==> src/rtl/nback_pkg.sv <==
// ============================================================================
// nback_pkg
// Shared types and constants for the n-back autoplayer.
// Revision: 1.0 - initial release
// ============================================================================
`default_nettype none

package nback_pkg;

    typedef enum logic [1:0] {
        IDLE     = 2'd0,
        WAIT_SYM = 2'd1,
        DELAY    = 2'd2,
        PRESS    = 2'd3
    } nback_ap_state_t;

    // Symbol value shown on the LEDs during a pause
    localparam int unsigned SYMBOL_BLANK = 0;

endpackage

`default_nettype wire

==> src/rtl/nback_history.sv <==
// ============================================================================
// nback_history
// Last-N symbol shift register with a saturating count of valid entries.
// Revision: 1.0 - initial release
// ============================================================================
`default_nettype none

module nback_history #(
    parameter int N        = 3,
    parameter int SYMBOL_W = 8
) (
    input  logic                clk_i,
    input  logic                rst_i,
    input  logic                clr_i,
    input  logic                push_i,
    input  logic [SYMBOL_W-1:0] sym_i,
    output logic [SYMBOL_W-1:0] nback_sym_o,
    output logic                full_o
);

    localparam int VALID_W = $clog2(N + 1);

    logic [SYMBOL_W-1:0] hist_q [N];
    logic [SYMBOL_W-1:0] hist_d [N];
    logic [VALID_W-1:0]  valid_q;
    logic [VALID_W-1:0]  valid_d;

    always_comb begin
        hist_d  = hist_q;
        valid_d = valid_q;
        if (clr_i) begin
            valid_d = '0;
            for (int i = 0; i < N; i++) hist_d[i] = '0;
        end else if (push_i) begin
            hist_d[0] = sym_i;
            for (int i = 1; i < N; i++) hist_d[i] = hist_q[i-1];
            if (valid_q != VALID_W'(N)) valid_d = valid_q + VALID_W'(1);
        end
    end

    always_ff @(posedge clk_i or posedge rst_i) begin
        if (rst_i) begin
            valid_q <= '0;
            for (int i = 0; i < N; i++) hist_q[i] <= '0;
        end else begin
            valid_q <= valid_d;
            hist_q  <= hist_d;
        end
    end

    assign nback_sym_o = hist_q[N-1];
    assign full_o      = (valid_q == VALID_W'(N));

endmodule

`default_nettype wire

==> src/rtl/nback_autoplayer.sv <==
// ============================================================================
// nback_autoplayer
// Automated n-back player: detects N-back matches and issues a timed answer.
// Revision: 1.0 - initial release
// ============================================================================
`default_nettype none

module nback_autoplayer
    import nback_pkg::*;
#(
    parameter int N              = 3,
    parameter int SYMBOL_W       = 8,
    parameter int REACTION_TICKS = 5000000,
    parameter int ANSWER_TICKS   = 2500000,
    parameter int CNT_W          = 16
) (
    input  logic                clk_i,
    input  logic                rst_i,
    input  logic                enable_i,
    input  logic [SYMBOL_W-1:0] current_symbol_i,
    input  logic                user_in_game_i,
    output logic                answer_o,
    output logic                busy_o,
    output logic [CNT_W-1:0]    match_cnt_o,
    output logic [CNT_W-1:0]    answer_cnt_o
);

    localparam int TICK_MAX = (REACTION_TICKS > ANSWER_TICKS) ? REACTION_TICKS : ANSWER_TICKS;
    localparam int TICK_W   = (TICK_MAX > 1) ? $clog2(TICK_MAX) : 1;
    localparam logic [TICK_W-1:0]   REACT_LOAD  = TICK_W'(REACTION_TICKS - 1);
    localparam logic [TICK_W-1:0]   ANSWER_LOAD = TICK_W'(ANSWER_TICKS - 1);
    localparam logic [CNT_W-1:0]    CNT_MAX     = '1;
    localparam logic [SYMBOL_W-1:0] BLANK       = SYMBOL_W'(SYMBOL_BLANK);

    nback_ap_state_t     state_q, state_d;
    logic [SYMBOL_W-1:0] prev_sym_q, prev_sym_d;
    logic [TICK_W-1:0]   tick_q, tick_d;
    logic [CNT_W-1:0]    match_cnt_q, match_cnt_d;
    logic [CNT_W-1:0]    answer_cnt_q, answer_cnt_d;
    logic                answer_q, answer_d;
    logic                busy_q, busy_d;

    logic                onset;
    logic                blank;
    logic                is_match;
    logic                hist_clr;
    logic [SYMBOL_W-1:0] nback_sym;
    logic                hist_full;

    assign blank    = (current_symbol_i == BLANK);
    assign onset    = !blank && (prev_sym_q == BLANK);
    assign is_match = onset && hist_full && (current_symbol_i == nback_sym);
    // History only accumulates while a round is actually being played
    assign hist_clr = !user_in_game_i || (state_q == IDLE);

    nback_history #(
        .N        (N),
        .SYMBOL_W (SYMBOL_W)
    ) u_history (
        .clk_i       (clk_i),
        .rst_i       (rst_i),
        .clr_i       (hist_clr),
        .push_i      (onset),
        .sym_i       (current_symbol_i),
        .nback_sym_o (nback_sym),
        .full_o      (hist_full)
    );

    always_comb begin
        state_d      = state_q;
        tick_d       = tick_q;
        match_cnt_d  = match_cnt_q;
        answer_cnt_d = answer_cnt_q;
        prev_sym_d   = current_symbol_i;

        if (!user_in_game_i) begin
            state_d = IDLE;
            tick_d  = '0;
        end else begin
            case (state_q)
                IDLE: begin
                    state_d      = WAIT_SYM;
                    match_cnt_d  = '0;
                    answer_cnt_d = '0;
                end
                WAIT_SYM: begin
                    if (is_match) begin
                        if (match_cnt_q != CNT_MAX) match_cnt_d = match_cnt_q + CNT_W'(1);
                        if (enable_i) begin
                            state_d = DELAY;
                            tick_d  = REACT_LOAD;
                        end
                    end
                end
                DELAY: begin
                    // A blank or a disable abandons the pending answer, even on the last tick
                    if (blank || !enable_i) begin
                        state_d = WAIT_SYM;
                    end else if (tick_q == '0) begin
                        state_d = PRESS;
                        tick_d  = ANSWER_LOAD;
                        if (answer_cnt_q != CNT_MAX) answer_cnt_d = answer_cnt_q + CNT_W'(1);
                    end else begin
                        tick_d = tick_q - TICK_W'(1);
                    end
                end
                PRESS: begin
                    if (tick_q == '0) state_d = WAIT_SYM;
                    else              tick_d  = tick_q - TICK_W'(1);
                end
                default: state_d = IDLE;
            endcase
        end

        answer_d = (state_d == PRESS);
        busy_d   = (state_d == DELAY) || (state_d == PRESS);
    end

    always_ff @(posedge clk_i or posedge rst_i) begin
        if (rst_i) begin
            state_q      <= IDLE;
            prev_sym_q   <= '0;
            tick_q       <= '0;
            match_cnt_q  <= '0;
            answer_cnt_q <= '0;
            answer_q     <= 1'b0;
            busy_q       <= 1'b0;
        end else begin
            state_q      <= state_d;
            prev_sym_q   <= prev_sym_d;
            tick_q       <= tick_d;
            match_cnt_q  <= match_cnt_d;
            answer_cnt_q <= answer_cnt_d;
            answer_q     <= answer_d;
            busy_q       <= busy_d;
        end
    end

    assign answer_o     = answer_q;
    assign busy_o       = busy_q;
    assign match_cnt_o  = match_cnt_q;
    assign answer_cnt_o = answer_cnt_q;

endmodule

`default_nettype wire
==> config.mk <==
export PLATFORM = asap7
export DESIGN_NAME = nback_autoplayer
export DESIGN_NICKNAME = d
export VERILOG_FILES = /design/src/rtl/nback_pkg.sv /design/src/rtl/nback_history.sv /design/src/rtl/nback_autoplayer.sv
export SDC_FILE = /design/constraint.sdc
export NUM_CORES = 1
export LEC_CHECK = 0
export BUFFER_PORTS_ARGS = -buffer_cell BUFx3_ASAP7_75t_R
export CAP_MARGIN = 20
export CORE_MARGIN = 0.75
export CORE_UTILIZATION = 61
export CORNER = TC
export DETAILED_ROUTE_END_ITERATION = 10
export PLACE_DENSITY = 0.85
export SLEW_MARGIN = 30
export SYNTH_ARGS = -nofsm -noshare
export SYNTH_HDL_FRONTEND = slang
export SYNTH_SLANG_ARGS = --single-unit
==> constraint.sdc <==
# times in ps, capacitances in fF
create_clock -name clk_i -period 440 [get_ports clk_i]
set_input_delay 44 -clock clk_i [delete_from_list [all_inputs] [get_ports clk_i]]
set_output_delay 44 -clock clk_i [all_outputs]
set_load 10 [all_outputs]
* Word level (Yosys, flattened, before mapping)
Index checks and enable logic that the tools add are counted.
** Storage, ports and cells
- Register bits after elaboration :: 93
- Bits in latches :: 0
- Memory bits (writable) :: 0
- Bits in read-only memories :: 0
- Bits of input ports :: 12
- Output and inout port bits :: 34
- Logic and storage cells :: 82
- Memories kept :: 0
** Cells by class
- $add $sub $neg :: 4
- $mul :: 0
- Div/mod/pow operators :: 0
- $lt $le $gt $ge :: 0
- Eq/ne operators :: 20
- Shifts and indexed selects :: 0
- Multiplexer cells :: 26
- Bitwise gates (word level) :: 0
- Reduce and logical (&&, ||, !) cells :: 21
** Operators by type and width (count)
- 2-to-1 mux 23 bit :: 6
- 2-to-1 mux 16 bit :: 5
- one-hot mux 23 bit (3 select lines) :: 1
- one-hot mux 16 bit (2 select lines) :: 2
- 2-to-1 mux 24 bit :: 2
- adder 16 x 1 -> 16 bit, second input constant :: 2
- inequality test 16 bit, second input constant :: 2
- zero test 23 bit :: 1
- subtractor 23 x 1 -> 23 bit, second input constant :: 1
- 2-to-1 mux 2 bit :: 9
- zero test 8 bit :: 2
- inequality test 2 bit, second input constant :: 6
- inequality test 3 bit, second input constant :: 4
- == test 2 bit, second input constant :: 5
- AND reduction 5 bit :: 2
- == test 8 bit :: 1
- one-hot mux 2 bit (4 select lines) :: 1
- nonzero test 2 bit :: 4
- inequality test 4 x 1 -> 1 bit, second input constant :: 1
- AND reduction 4 bit :: 1
- logical AND 1 bit :: 3
- zero test 1 bit :: 3
- logical OR 1 bit :: 3
- adder 2 x 1 -> 2 bit, second input constant :: 1
- 3 further kinds :: 3

* Longest topological paths before layout
Gate-level depths: netlist of the first run.
- Word-level depth :: 10
- Mapped depth :: 8
- Depth with buffers taken out :: 6

* Hierarchy
Synthesis of the first run repeated with hierarchy kept, for this count alone.
** Unflattened totals
- Cells, all modules :: 592
- Area, all modules :: 81.021 um^2
** By module, submodules not included
- nback_autoplayer :: instances 1, cells an instance 476, area an instance 63.292 um^2, seq. area each 25.019 um^2
- nback_history :: instances 1, cells an instance 116, area an instance 17.729 um^2, seq. area each 9.856 um^2

* Worst setup path before layout of the first run
No wires, ideal clock.
- Path type :: register to register
- From :: reg tick_q[0]
- To :: reg answer_cnt_q[4] (netlist: answer_cnt_o[4])
- Setup time :: 28.5 ps
- Arrival time :: 302.2 ps
- Required time :: 411.5 ps
- Path slack :: 109.2 ps
- Cell stages (with the launch flop) :: 9
- Buffers on the path :: 2
- Period minus slack after synthesis :: 330.8 ps
- Cells stage by stage :: DFFASRHQNx1 > AND3x1 > BUFx2 > AND4x1 > AND3x1 > AO21x2 > NAND3x2 > BUFx12f > OAI22x1
** On the way
- Longest elaborated chain between the ends :: 3
** RTL lines
- start: declaration :: RTL line nback_autoplayer.sv:37 : logic [TICK_W-1:0] tick_q, tick_d;
- start signal: assignment :: RTL line nback_autoplayer.sv:131 : tick_q <= tick_d;
- zero test 23 bit :: RTL line nback_autoplayer.sv:99 : end else if (tick_q == '0) begin
- inequality test 2 bit (no source line)
- AND reduction 5 bit (no source line)
- end signal: assignment :: RTL line nback_autoplayer.sv:133 : answer_cnt_q <= answer_cnt_d;
- end: declaration :: RTL line nback_autoplayer.sv:39 : logic [CNT_W-1:0] answer_cnt_q, answer_cnt_d;
Every way passes these cells.
A chain may end at the register's enable or synchronous reset.

* Worst setup path after layout of the first run
- From :: reg u_history.hist_q (netlist bit u_history.nback_sym_o[1])
- To :: reg tick_q[6]
** On the way
- Longest elaborated chain between the ends :: 4
** RTL lines
- start: declaration :: RTL line nback_history.sv:23 : logic [SYMBOL_W-1:0] hist_q [N];
- start signal: assignment :: RTL line nback_history.sv:47 : hist_q <= hist_d;
- == test 8 bit :: RTL line nback_autoplayer.sv:52 : assign is_match = onset && hist_full && (current_symbol_i == nback_sym);
- logical AND 1 bit :: RTL line nback_autoplayer.sv:52
- inequality test 3 bit (no source line)
- AND reduction 5 bit (no source line)
Every way passes these cells.

==> impl_metrics.ini, run 1 <==
[run_status]
status = complete, no violations

[worst_setup_path]
start_kind = register
cp_data_arrival_time_ps = 425
crit_path_max_incr_delay_ps = 73
crit_path_frequent_cell = AND5x1
crit_chain = XOR2x2 > AND5x1 > AND5x1 > AO31x2 > OR2x2 > AO32x1
end_kind = register
crit_type = reg2reg
cpLargestDelayFamily = simple AND/OR/NAND/NOR gates
cp_num_buf_inv = 0
worstPathRequired_ps = 490
crit_path_max_fanout = 26
critPathSlowestCell = AO31x2

[clock_tree]
cts_resized = 0
cts_sinks = 92
cts_buffer_depth = 2
cts_tree = done
htreeDepth = 3
cts_buffers = 9
clk_latency_ps = 67
clk_pin_slew_ps = 28
cts_setup_buffers = 0
root_buffer = BUFx4

[power_and_ir_drop]
p_sw_uw = 128
p_seq_share_pct = 41.5
p_clk_share_pct = 41.8
ir_drop_mv = 2.83
p_comb_share_pct = 16.6
p_int_uw = 238
power.density_nw_per_um2 = 4060
switching_share_pct = 35.0
leakagePower_nw = 66.6

[min_path]
worstHoldPathType = in2reg

[floorplanning]
die_w_um = 12.8
core_um2 = 124
rows = 41
initial_core_util_pct = 62.4
pin_count = 46
dieArea_um2 = 163
die_y_um = 12.8

[route]
vias_per_cell = 7.49
wl_m2_um = 529
drt_pass1_iterations = 4
drt_iter0_drc = 168
wl_per_cell_um = 1.94
via_count = 5813
dr_wl_m3_um = 787
drcViolationCount = 0
ant_nets = 0
wl_m4_um = 161
routed_wirelength_um = 1510

[synthesis]
syn_area_um2 = 77.6
synth.avg_cell_area_um2 = 0.143
synth-seq-cells = 92
yosys_warnings = 1
synth_area_leaders = DFFASRHQNx1 (45%), OA211x2 (6.5%), NAND2x1 (4.8%)
synth_top_area_share_pct = 45.0
ys_seq_area_share_pct = 45.0
yosysTopAreaCell = DFFASRHQNx1
yosysUniqueCellTypes = 38
netlist_instances = 542

[timing]
worst_slack_ps = 64.8
period_needed_ps = 375
slew_violations = 0
finalHoldViolations = 0
setup_tns_ps = 0
grt_setup_unrepaired = false
fmax_mhz = 2660
maxSlewHeadroom_pct = 61.6
skew_ps = 4.60
worst_pin_slew_ps = 123
setup_viol = 0
fin_crit_sh_pct = 85.3

[placed_design]
dp_cells = 739
portBuffers = 45
dpl.hpwl_um = 1020
pre_cts_ws_ps = 71.4
place_area_um2 = 86.0
gp_congestion = 0.541

[grt]
grt_first_pass_wirelength_um = 2500
grt_max_degree = 86
grtUsageTotal_pct = 11.5
gr-total-overflow = 0
grt_pass1_vias = 5198

[final_layout]
final_layout_size_suffix_gt1_share_pct = 29.3
layout.cells.non_filler = 776
final_nets = 701
diodes = 0
final_cell_area_um2 = 90.0
fillers = 610
area_delta_synth_final_pct = 16.1

[job]
drv_cap = 0
[final timing paths]
kind	start	endpoint	slack (ps)	cells after the start
min in group asynchronous	rst_i	match_cnt_o[5]$_DFFE_PP0P_	10	4
max in group asynchronous	rst_i	tick_q[10]$_DFFE_PP0P_	322	6
hold / removal	user_in_game_i	tick_q[2]$_DFFE_PP0P_	4	2
setup reg to reg	u_history.nback_sym_o[1]$_DFFE_PP0P_	tick_q[6]$_DFFE_PP0P_	65	6
hold reg to reg	tick_q[13]$_DFFE_PP0P_	tick_q[13]$_DFFE_PP0P_	58	1
setup / recovery	u_history.nback_sym_o[1]$_DFFE_PP0P_	tick_q[6]$_DFFE_PP0P_	65	6
[registers in the layout (all words and copies together), names as in the netlist]
name and flops:
busy_o 1, u_history.valid_q 2, u_history.hist_q 16, answer_o 1, match_cnt_o 16, tick_q 23, state_q 1, answer_cnt_o 16
u_history.nback_sym_o 8, prev_sym_q 8
[synth_stat cells (all sizes together)]
| master | instances |
|---|---|
| INV | 68 |
| AO32 | 6 |
| AND5 | 8 |
| AND3 | 33 |
| AOI21 | 8 |
| AO31 | 1 |
| NAND2 | 43 |
| TIEHI | 1 |
| OR4 | 11 |
| AO221 | 2 |
| AND4 | 14 |
| OR3 | 27 |
| OA22 | 2 |
| XOR2 | 7 |
| NOR2 | 15 |
| AO21 | 34 |
| AOI211 | 2 |
| OR2 | 14 |
| OA21 | 18 |
| NAND3 | 4 |
| OAI22 | 22 |
| AND2 | 20 |
| BUF | 28 |
| DFFASRHQN | 92 |
| OA211 | 43 |
| AO22 | 3 |
| OAI21 | 14 |
| OR5 | 2 |
[worst register-to-register path, stage delays in order (launching register included)]
cell and delay [ps]:
DFFASRHQNx1 70, XOR2x2 41, AND5x1 41, AND5x1 44
AO31x2 73, OR2x2 59, AO32x1 31
[repair_timing]
item,CTS,global route
hold buffers,16,3
endpoints found under the setup margin,0,0
hold endpoints to repair,8,10
[metal layers]
| layer | vias to the layer above | GRT usage, % | part of all wire [%] |
|---|---|---|---|
| M5 | 0 | 3.09 | 1.9 |
| M7 | - | 0 | 0 |
| M4 | 36 | 2.30 | 11 |
| M2 | 3219 | 28.5 | 35 |
| M3 | 437 | 22.8 | 52 |
| M6 | 0 | 0 | 0 |
| M1 | 2121 | - | - |
[through the flow]
step                total power, mW  hold slack, ps  utilization (%)
floorplan                     0.204            33.6                -
global placement              0.211            51.6             69.2
detailed placement            0.212            51.7             69.2
CTS                           0.364            2.27             71.6
global route                  0.377            2.29             72.4
finish                        0.366            3.60             72.4
[cell families (layout without fill, tap and decap cells)]
kind of cell,after synthesis,in the layout,share of synthesized area (%)
other cells,1,92,0.0564
flops,92,92,45.0
buf+inv,96,157,7.07
simple gates,191,191,23.4
compound gates,155,155,23.1
xor+xnor,7,7,1.45
[layout by cell type, fill, tap and decap left out, types with 3 or more instances in the layout]
master	n
DFFASRHQNx1	92
TIEHIx1	92
INVx1	66
BUFx3	52
NAND2x1	43
OA211x2	43
AO21x1	33
AND3x1	32
OR3x1	27
OAI22x1	22
AND2x2	20
BUFx2	19
OA21x2	18
AND4x1	14
OAI21x1	14
OR2x2	14
NOR2x1	14
OR4x1	11
BUFx4	9
AOI21x1	8
AND5x1	7
XOR2x2	7
AO32x1	6
NAND3x1	3
INVx4	3
[power by group through the flow]
stage | Sequential (mW) | Combinational (mW) | Clock [mW]
after floorplan | 0.156 | 0.0474 | 0
after global placement | 0.157 | 0.0543 | 0
after detailed placement | 0.157 | 0.0548 | 0
after CTS | 0.152 | 0.0573 | 0.154
after global routing | 0.152 | 0.0638 | 0.161
final | 0.152 | 0.0608 | 0.153
[final cells by class]
class	instances	area, um^2	area share (%)
inverters	68	3.03	3.37
repair buffers	73	6.69	7.43
multi-input cells	353	37.2	41.3
clock inverters	4	0.365	0.405
clock buffers	12	1.47	1.64
tie cells	92	4.02	4.47
flip-flops and latches	92	34.9	38.7
well taps	82	2.39	2.66
Power figures use the tool's default switching activity.
==> run 2: changes to the inputs <==
- BUFFER_PORTS_ARGS: -buffer_cell BUFx3_ASAP7_75t_R -> -buffer_cell BUFx2_ASAP7_75t_R
==> impl_metrics.ini, run 2 (synthesis results as in run 1) <==
[route]
drt_pass1_iterations = 5
wl_per_cell_um = 1.87
drcViolationCount = 0
routed_wirelength_um = 1440
vias_per_cell = 7.44
via_count = 5744
ant_nets = 0
drt_iter0_drc = 212

[worst_setup_path]
r2r_start = u_history.nback_sym_o[1]$_DFFE_PP0P_
start_kind = register
r2r_cells = 7
worstPathRequired_ps = 489
crit_type = reg2reg
crit_path_max_fanout = 19
rr_endpoint = tick_q[18]$_DFFE_PP0P_
ff2ff_setup_slack_ps = 66
cp_data_arrival_time_ps = 422
end_kind = register

[timing]
maxSlewHeadroom_pct = 55.6
worst_pin_slew_ps = 142
worst_slack_ps = 66.3
fmax_mhz = 2680
skew_ps = 5.55
fin_crit_sh_pct = 84.9
slew_violations = 0
grt_setup_unrepaired = false
finalHoldViolations = 0
setup_viol = 0
period_needed_ps = 374
setup_tns_ps = 0

[grt]
grt_pass1_vias = 5211
grt_max_degree = 49
grt_first_pass_wirelength_um = 2450
gr-total-overflow = 0
grtUsageTotal_pct = 11.3

[floorplanning]
initial_core_util_pct = 62.4
dieArea_um2 = 163
rows = 41
core_um2 = 124
die_y_um = 12.8
pin_count = 46
die_w_um = 12.8

[min_path]
worstHoldPathType = in2async

[final_layout]
mostFrequentLayoutCells = DFFASRHQNx1 (92), TIEHIx1 (92), INVx1 (66)
area_delta_synth_final_pct = 14.4
final_nets = 697
final_util_pct = 71.4
final_layout_size_suffix_gt1_share_pct = 28.8
fillers = 608
regMostFlops = tick_q
largest_register_ffs = 23
diodes = 0

[clock_tree]
cts_tree = done
cts_buffer_depth = 2
clk_latency_ps = 66
root_buffer = BUFx4
cts_sinks = 92
clk_pin_slew_ps = 29
htreeDepth = 3
cts_buffers = 9

[run_status]
status = complete, no violations

[placed_design]
portBuffers = 45
pre_cts_ws_ps = 71.3
gp_congestion = 0.589
dpl.hpwl_um = 1000

[power_and_ir_drop]
ir_drop_mv = 2.83
leakagePower_nw = 62.9
power.density_nw_per_um2 = 4090

[job]
drv_cap = 0
==> run 2: cell types whose count changed in the layout (fill, tap and decap cells not counted), moves of 2 or more <==
cell	before	now
INVx5	0	2
BUFx2	19	62
BUFx3	52	7
INVx4	3	0
==> run 2: area by class of cell <==
class / instances / area (um^2) / area share (%)
multi-input cells: 353 / 37.2 / 41.9
flip-flops and latches: 92 / 34.9 / 39.3
repair buffers: 69 / 5.21 / 5.86
tie cells: 92 / 4.02 / 4.53
inverters: 68 / 3.02 / 3.40
well taps: 82 / 2.39 / 2.69
clock buffers: 13 / 1.55 / 1.74
clock inverters: 3 / 0.525 / 0.591
==> run 2: where the power goes <==
part / switching (mW) / internal, mW / total [mW] / leakage, nW
clock: 0.0849 / 0.0683 / 0.153 / 2.32
combinational: 0.0368 / 0.0205 / 0.0574 / 47.0
sequential: 0.00390 / 0.148 / 0.152 / 13.5
==> run 2: worst max path at each step <==
| stage | endpoint | start | slack (ps) |
|---|---|---|---|
| 6_report | tick_q[18]$_DFFE_PP0P_ | u_history.nback_sym_o[1]$_DFFE_PP0P_ | 66 |
| 5_1_grt | tick_q[17]$_DFFE_PP0P_ | tick_q[0]$_DFFE_PP0P_ | 61 |
| 4_1_cts | tick_q[18]$_DFFE_PP0P_ | u_history.nback_sym_o[1]$_DFFE_PP0P_ | 72 |
| 3_3_place_gp | match_cnt_o[0]$_DFFE_PP0P_ | current_symbol_i[7] | 76 |
| 3_5_place_dp | match_cnt_o[0]$_DFFE_PP0P_ | current_symbol_i[7] | 71 |
| 2_1_floorplan | answer_cnt_o[4]$_DFFE_PP0P_ | tick_q[0]$_DFFE_PP0P_ | 109 |
==> run 2: routing by layer <==
layer | vias up | global-route usage [%] | routed length, um
M1 | 2113 | - | -
M2 | 3178 | 26.9 | 508
M3 | 424 | 23.4 | 747
M4 | 29 | 2.64 | 163
M5 | 0 | 2.32 | 26
M6 | 0 | 0 | 0
M7 | - | 0 | 0
==> run 2: timing repair <==
action | 4_1_cts | 5_1_grt
hold buffers | 16 | 0
resized for setup | 0 | 0
endpoints found under the hold margin | 8 | 0
endpoints found under the setup margin | 0 | 0
setup buffers | 0 | 0
==> run 2: stage by stage <==
step	instances	area (um^2)	power [mW]	hold WS [ps]
after floorplan	633	81.5	0.204	33.6
after global placement	740	85.5	0.210	54.2
after detailed placement	740	85.5	0.211	54.5
after CTS	772	88.7	0.364	5.42
after global routing	772	88.7	0.374	4.50
final	772	88.7	0.363	1.92
==> run 2: worst max-delay path: stages (launching register included) <==
cell         delay (ps)
DFFASRHQNx1          70
XOR2x2               41
AND5x1               42
AND5x1               45
AO31x2               61
BUFx3                42
OA21x2               26
OA21x2               21
==> run 3: changes to the inputs <==
- ABC_AREA: default -> 1
- PLACE_DENSITY: 0.85 -> 0.84
- clock period: 440 -> 360 ps (I/O delays scaled with it)
==> impl_metrics.ini, run 3 <==
[synthesis]
synth_comb_area_leader = simple AND/OR/NAND/NOR gates
synth.avg_cell_area_um2 = 0.134
synth_xor_area_share_pct = 2.01
yosys.area_share.simple_pct = 27.7
yosys_warnings = 1
synth_area_leaders = DFFASRHQNx1 (40%), OAI21x1 (11%), NAND2x1 (10%)
yosys-top-cells-count = NAND2x1 (104), DFFASRHQNx1 (92), INVx1 (91)
async_flop_share_pct = 100
netlist_instances = 656
synth_top_area_share_pct = 39.7
synth-seq-cells = 92
synth_compound_area_share_pct = 23.3
yosysMostFrequentCell = NAND2x1
synthFlopType = DFFASRHQNx1
yosysTopAreaCell = DFFASRHQNx1
ys_seq_area_share_pct = 39.7
yosysUniqueCellTypes = 31
synth_fa_ha_area_share_pct = 0
syn_area_um2 = 87.9

[job]
drv_cap = 0

[floorplanning]
pin_count = 46
core_um2 = 142
rows = 44
initial_core_util_pct = 61.7
die_w_um = 13.5
die_y_um = 13.5
dieArea_um2 = 182

[grt]
grt_max_degree = 65
grt_first_pass_wirelength_um = 2550
grt_pass1_vias = 5696
grtUsageTotal_pct = 10.8
gr-total-overflow = 0

[clock_tree]
clk_latency_ps = 67
root_buffer = BUFx4
cts_tree = done
htreeDepth = 3
cts_buffers = 9
cts_sinks = 92
cts_resized = 0
clk_pin_slew_ps = 29
cts_buffer_depth = 2

[worst_setup_path]
critPathSlowestCell = DFFASRHQNx1
cp_data_arrival_time_ps = 393
start_kind = register
crit_chain = NAND2x2 > NOR2x2 > NAND2x2 > NOR2x2 > NAND2x2 > NOR2x1 > AOI21x1 > BUFx3 > OAI21x1 > NAND2x1
r2r_cells = 10
r2r_start = tick_q[1]$_DFFE_PP0P_
crit_path_max_fanout = 16
crit_type = reg2reg
worstSetupStartpoint = tick_q[1]$_DFFE_PP0P_
ff2ff_setup_slack_ps = 17
cpLargestDelayFamily = simple AND/OR/NAND/NOR gates
crit_path_max_incr_delay_ps = 80
cp_num_buf_inv = 1
rr_endpoint = answer_cnt_o[9]$_DFFE_PP0P_
crit_path_frequent_cell = NAND2x2
worstPathRequired_ps = 410
end_kind = register

[final_layout]
diodes = 0
mostFrequentLayoutCells = NAND2x1 (104), DFFASRHQNx1 (92), TIEHIx1 (92)
final_util_pct = 70.7
fillers = 753
area_delta_synth_final_pct = 14.5
largest_register_ffs = 23
final_common_cell = NAND2x1
final_nets = 828
final_layout_size_suffix_gt1_share_pct = 20.8
regMostFlops = tick_q

[min_path]
hold_path_end = state_q[0]$_DFF_PP0_
min_path_cells = 3
hold_start = user_in_game_i
worstHoldPathType = in2reg

[placed_design]
dpl.hpwl_um = 1100
portBuffers = 45
gp_congestion = 0.559

[power_and_ir_drop]
fin_total_pwr_uw = 492
leakagePower_nw = 68.4
ir_drop_mv = 1.90
power.density_nw_per_um2 = 4890

[timing]
maxSlewHeadroom_pct = 59.0
worst_pin_slew_ps = 131
fin_crit_sh_pct = 95.4
skew_ps = 4.73
finalHoldViolations = 0
whs_ps = 4.78
grt_setup_unrepaired = false
setup_viol = 0
setup_tns_ps = 0
fmax_mhz = 2910
slew_violations = 0
period_needed_ps = 343

[run_status]
status = complete, no violations

[route]
dr_wl_m3_um = 802
via_count = 6073
vias_per_cell = 6.68
highest_layer = M5
wl_per_cell_um = 1.66
drt_pass1_iterations = 4
drt_iter0_drc = 90
ant_nets = 0
drcViolationCount = 0
routed_wirelength_um = 1510
wl_m4_um = 138
wl_m2_um = 537
-- run 3: cell count changes in the layout (fill, tap and decap cells not counted), moves of 17 or more --
cell / previous run / this run
INVx1: 66 / 90
OAI22x1: 22 / 2
NOR2x1: 14 / 70
AO22x1: 1 / 25
NAND2x1: 43 / 104
OR3x1: 27 / 8
AO21x1: 33 / 16
OAI21x1: 14 / 86
AOI21x1: 8 / 29
OA211x2: 43 / 1
-- run 3: metrics by stage --
| stage | instance area (um^2) | instances | setup slack (ps) |
|---|---|---|---|
| after floorplan | 91.9 | 747 | 18.3 |
| after global placement | 97.0 | 870 | 23.6 |
| after detailed placement | 97.0 | 870 | 15.0 |
| after CTS | 100 | 903 | 12.8 |
| after global routing | 101 | 909 | 2.67 |
| final | 101 | 909 | 16.6 |
-- run 3: layout make-up --
type | instances | area, um^2 | share of cell area [%]
sequential | 92 | 34.9 | 34.7
timing repair buffer | 83 | 6.63 | 6.59
clock inverter | 6 | 0.787 | 0.782
tie | 92 | 4.02 | 4.00
clock buffer | 10 | 0.991 | 0.985
multi-input combinational | 444 | 46.6 | 46.3
tap | 88 | 2.57 | 2.55
inverter | 94 | 4.20 | 4.17
-- run 3: cells by family (layout without fill, tap and decap cells) --
logic type                after synthesis  count (layout)
AOI/OAI and AO/OA                     177             177
xor gates and xnor gates               11              11
buffers and inverters                 119             193
other                                   1              92
DFF                                    92              92
and+or+nand+nor                       256             256
-- run 3: power by group --
group / switching (mW) / total (mW) / internal (mW)
logic: 0.0790 / 0.118 / 0.0386
clock network: 0.112 / 0.170 / 0.0576
registers: 0.0116 / 0.205 / 0.193
-- run 3: worst max path at each step --
stage | cells after the start | to | slack, ps
final | 10 | answer_cnt_o[9]$_DFFE_PP0P_ | 17
after global routing | 10 | answer_cnt_o[13]$_DFFE_PP0P_ | 3
after CTS | 10 | match_cnt_o[1]$_DFFE_PP0P_ | 13
after detailed placement | 10 | answer_cnt_o[12]$_DFFE_PP0P_ | 15
after global placement | 11 | match_cnt_o[11]$_DFFE_PP0P_ | 24
after floorplan | 10 | tick_q[8]$_DFFE_PP0P_ | 18
-- run 3: timing repair --
| item | in CTS | in global routing |
|---|---|---|
| endpoints found under the setup margin | 0 | 32 |
| setup buffers | 0 | 5 |
| hold buffers | 17 | 1 |
| endpoints found under the hold margin | 44 | 6 |
-- run 3: worst min-delay path, stage by stage --
cell,delay (ps)
BUFx2,25
NAND2x1,20
INVx1,8
-- run 3: metal layers --
| layer | global-route usage [%] | vias to the layer above |
|---|---|---|
| M5 | 2.56 | 0 |
| M7 | 0 | - |
| M3 | 23.2 | 326 |
| M1 | - | 2335 |
| M6 | 0 | 0 |
| M2 | 24.6 | 3375 |
| M4 | 2.40 | 37 |
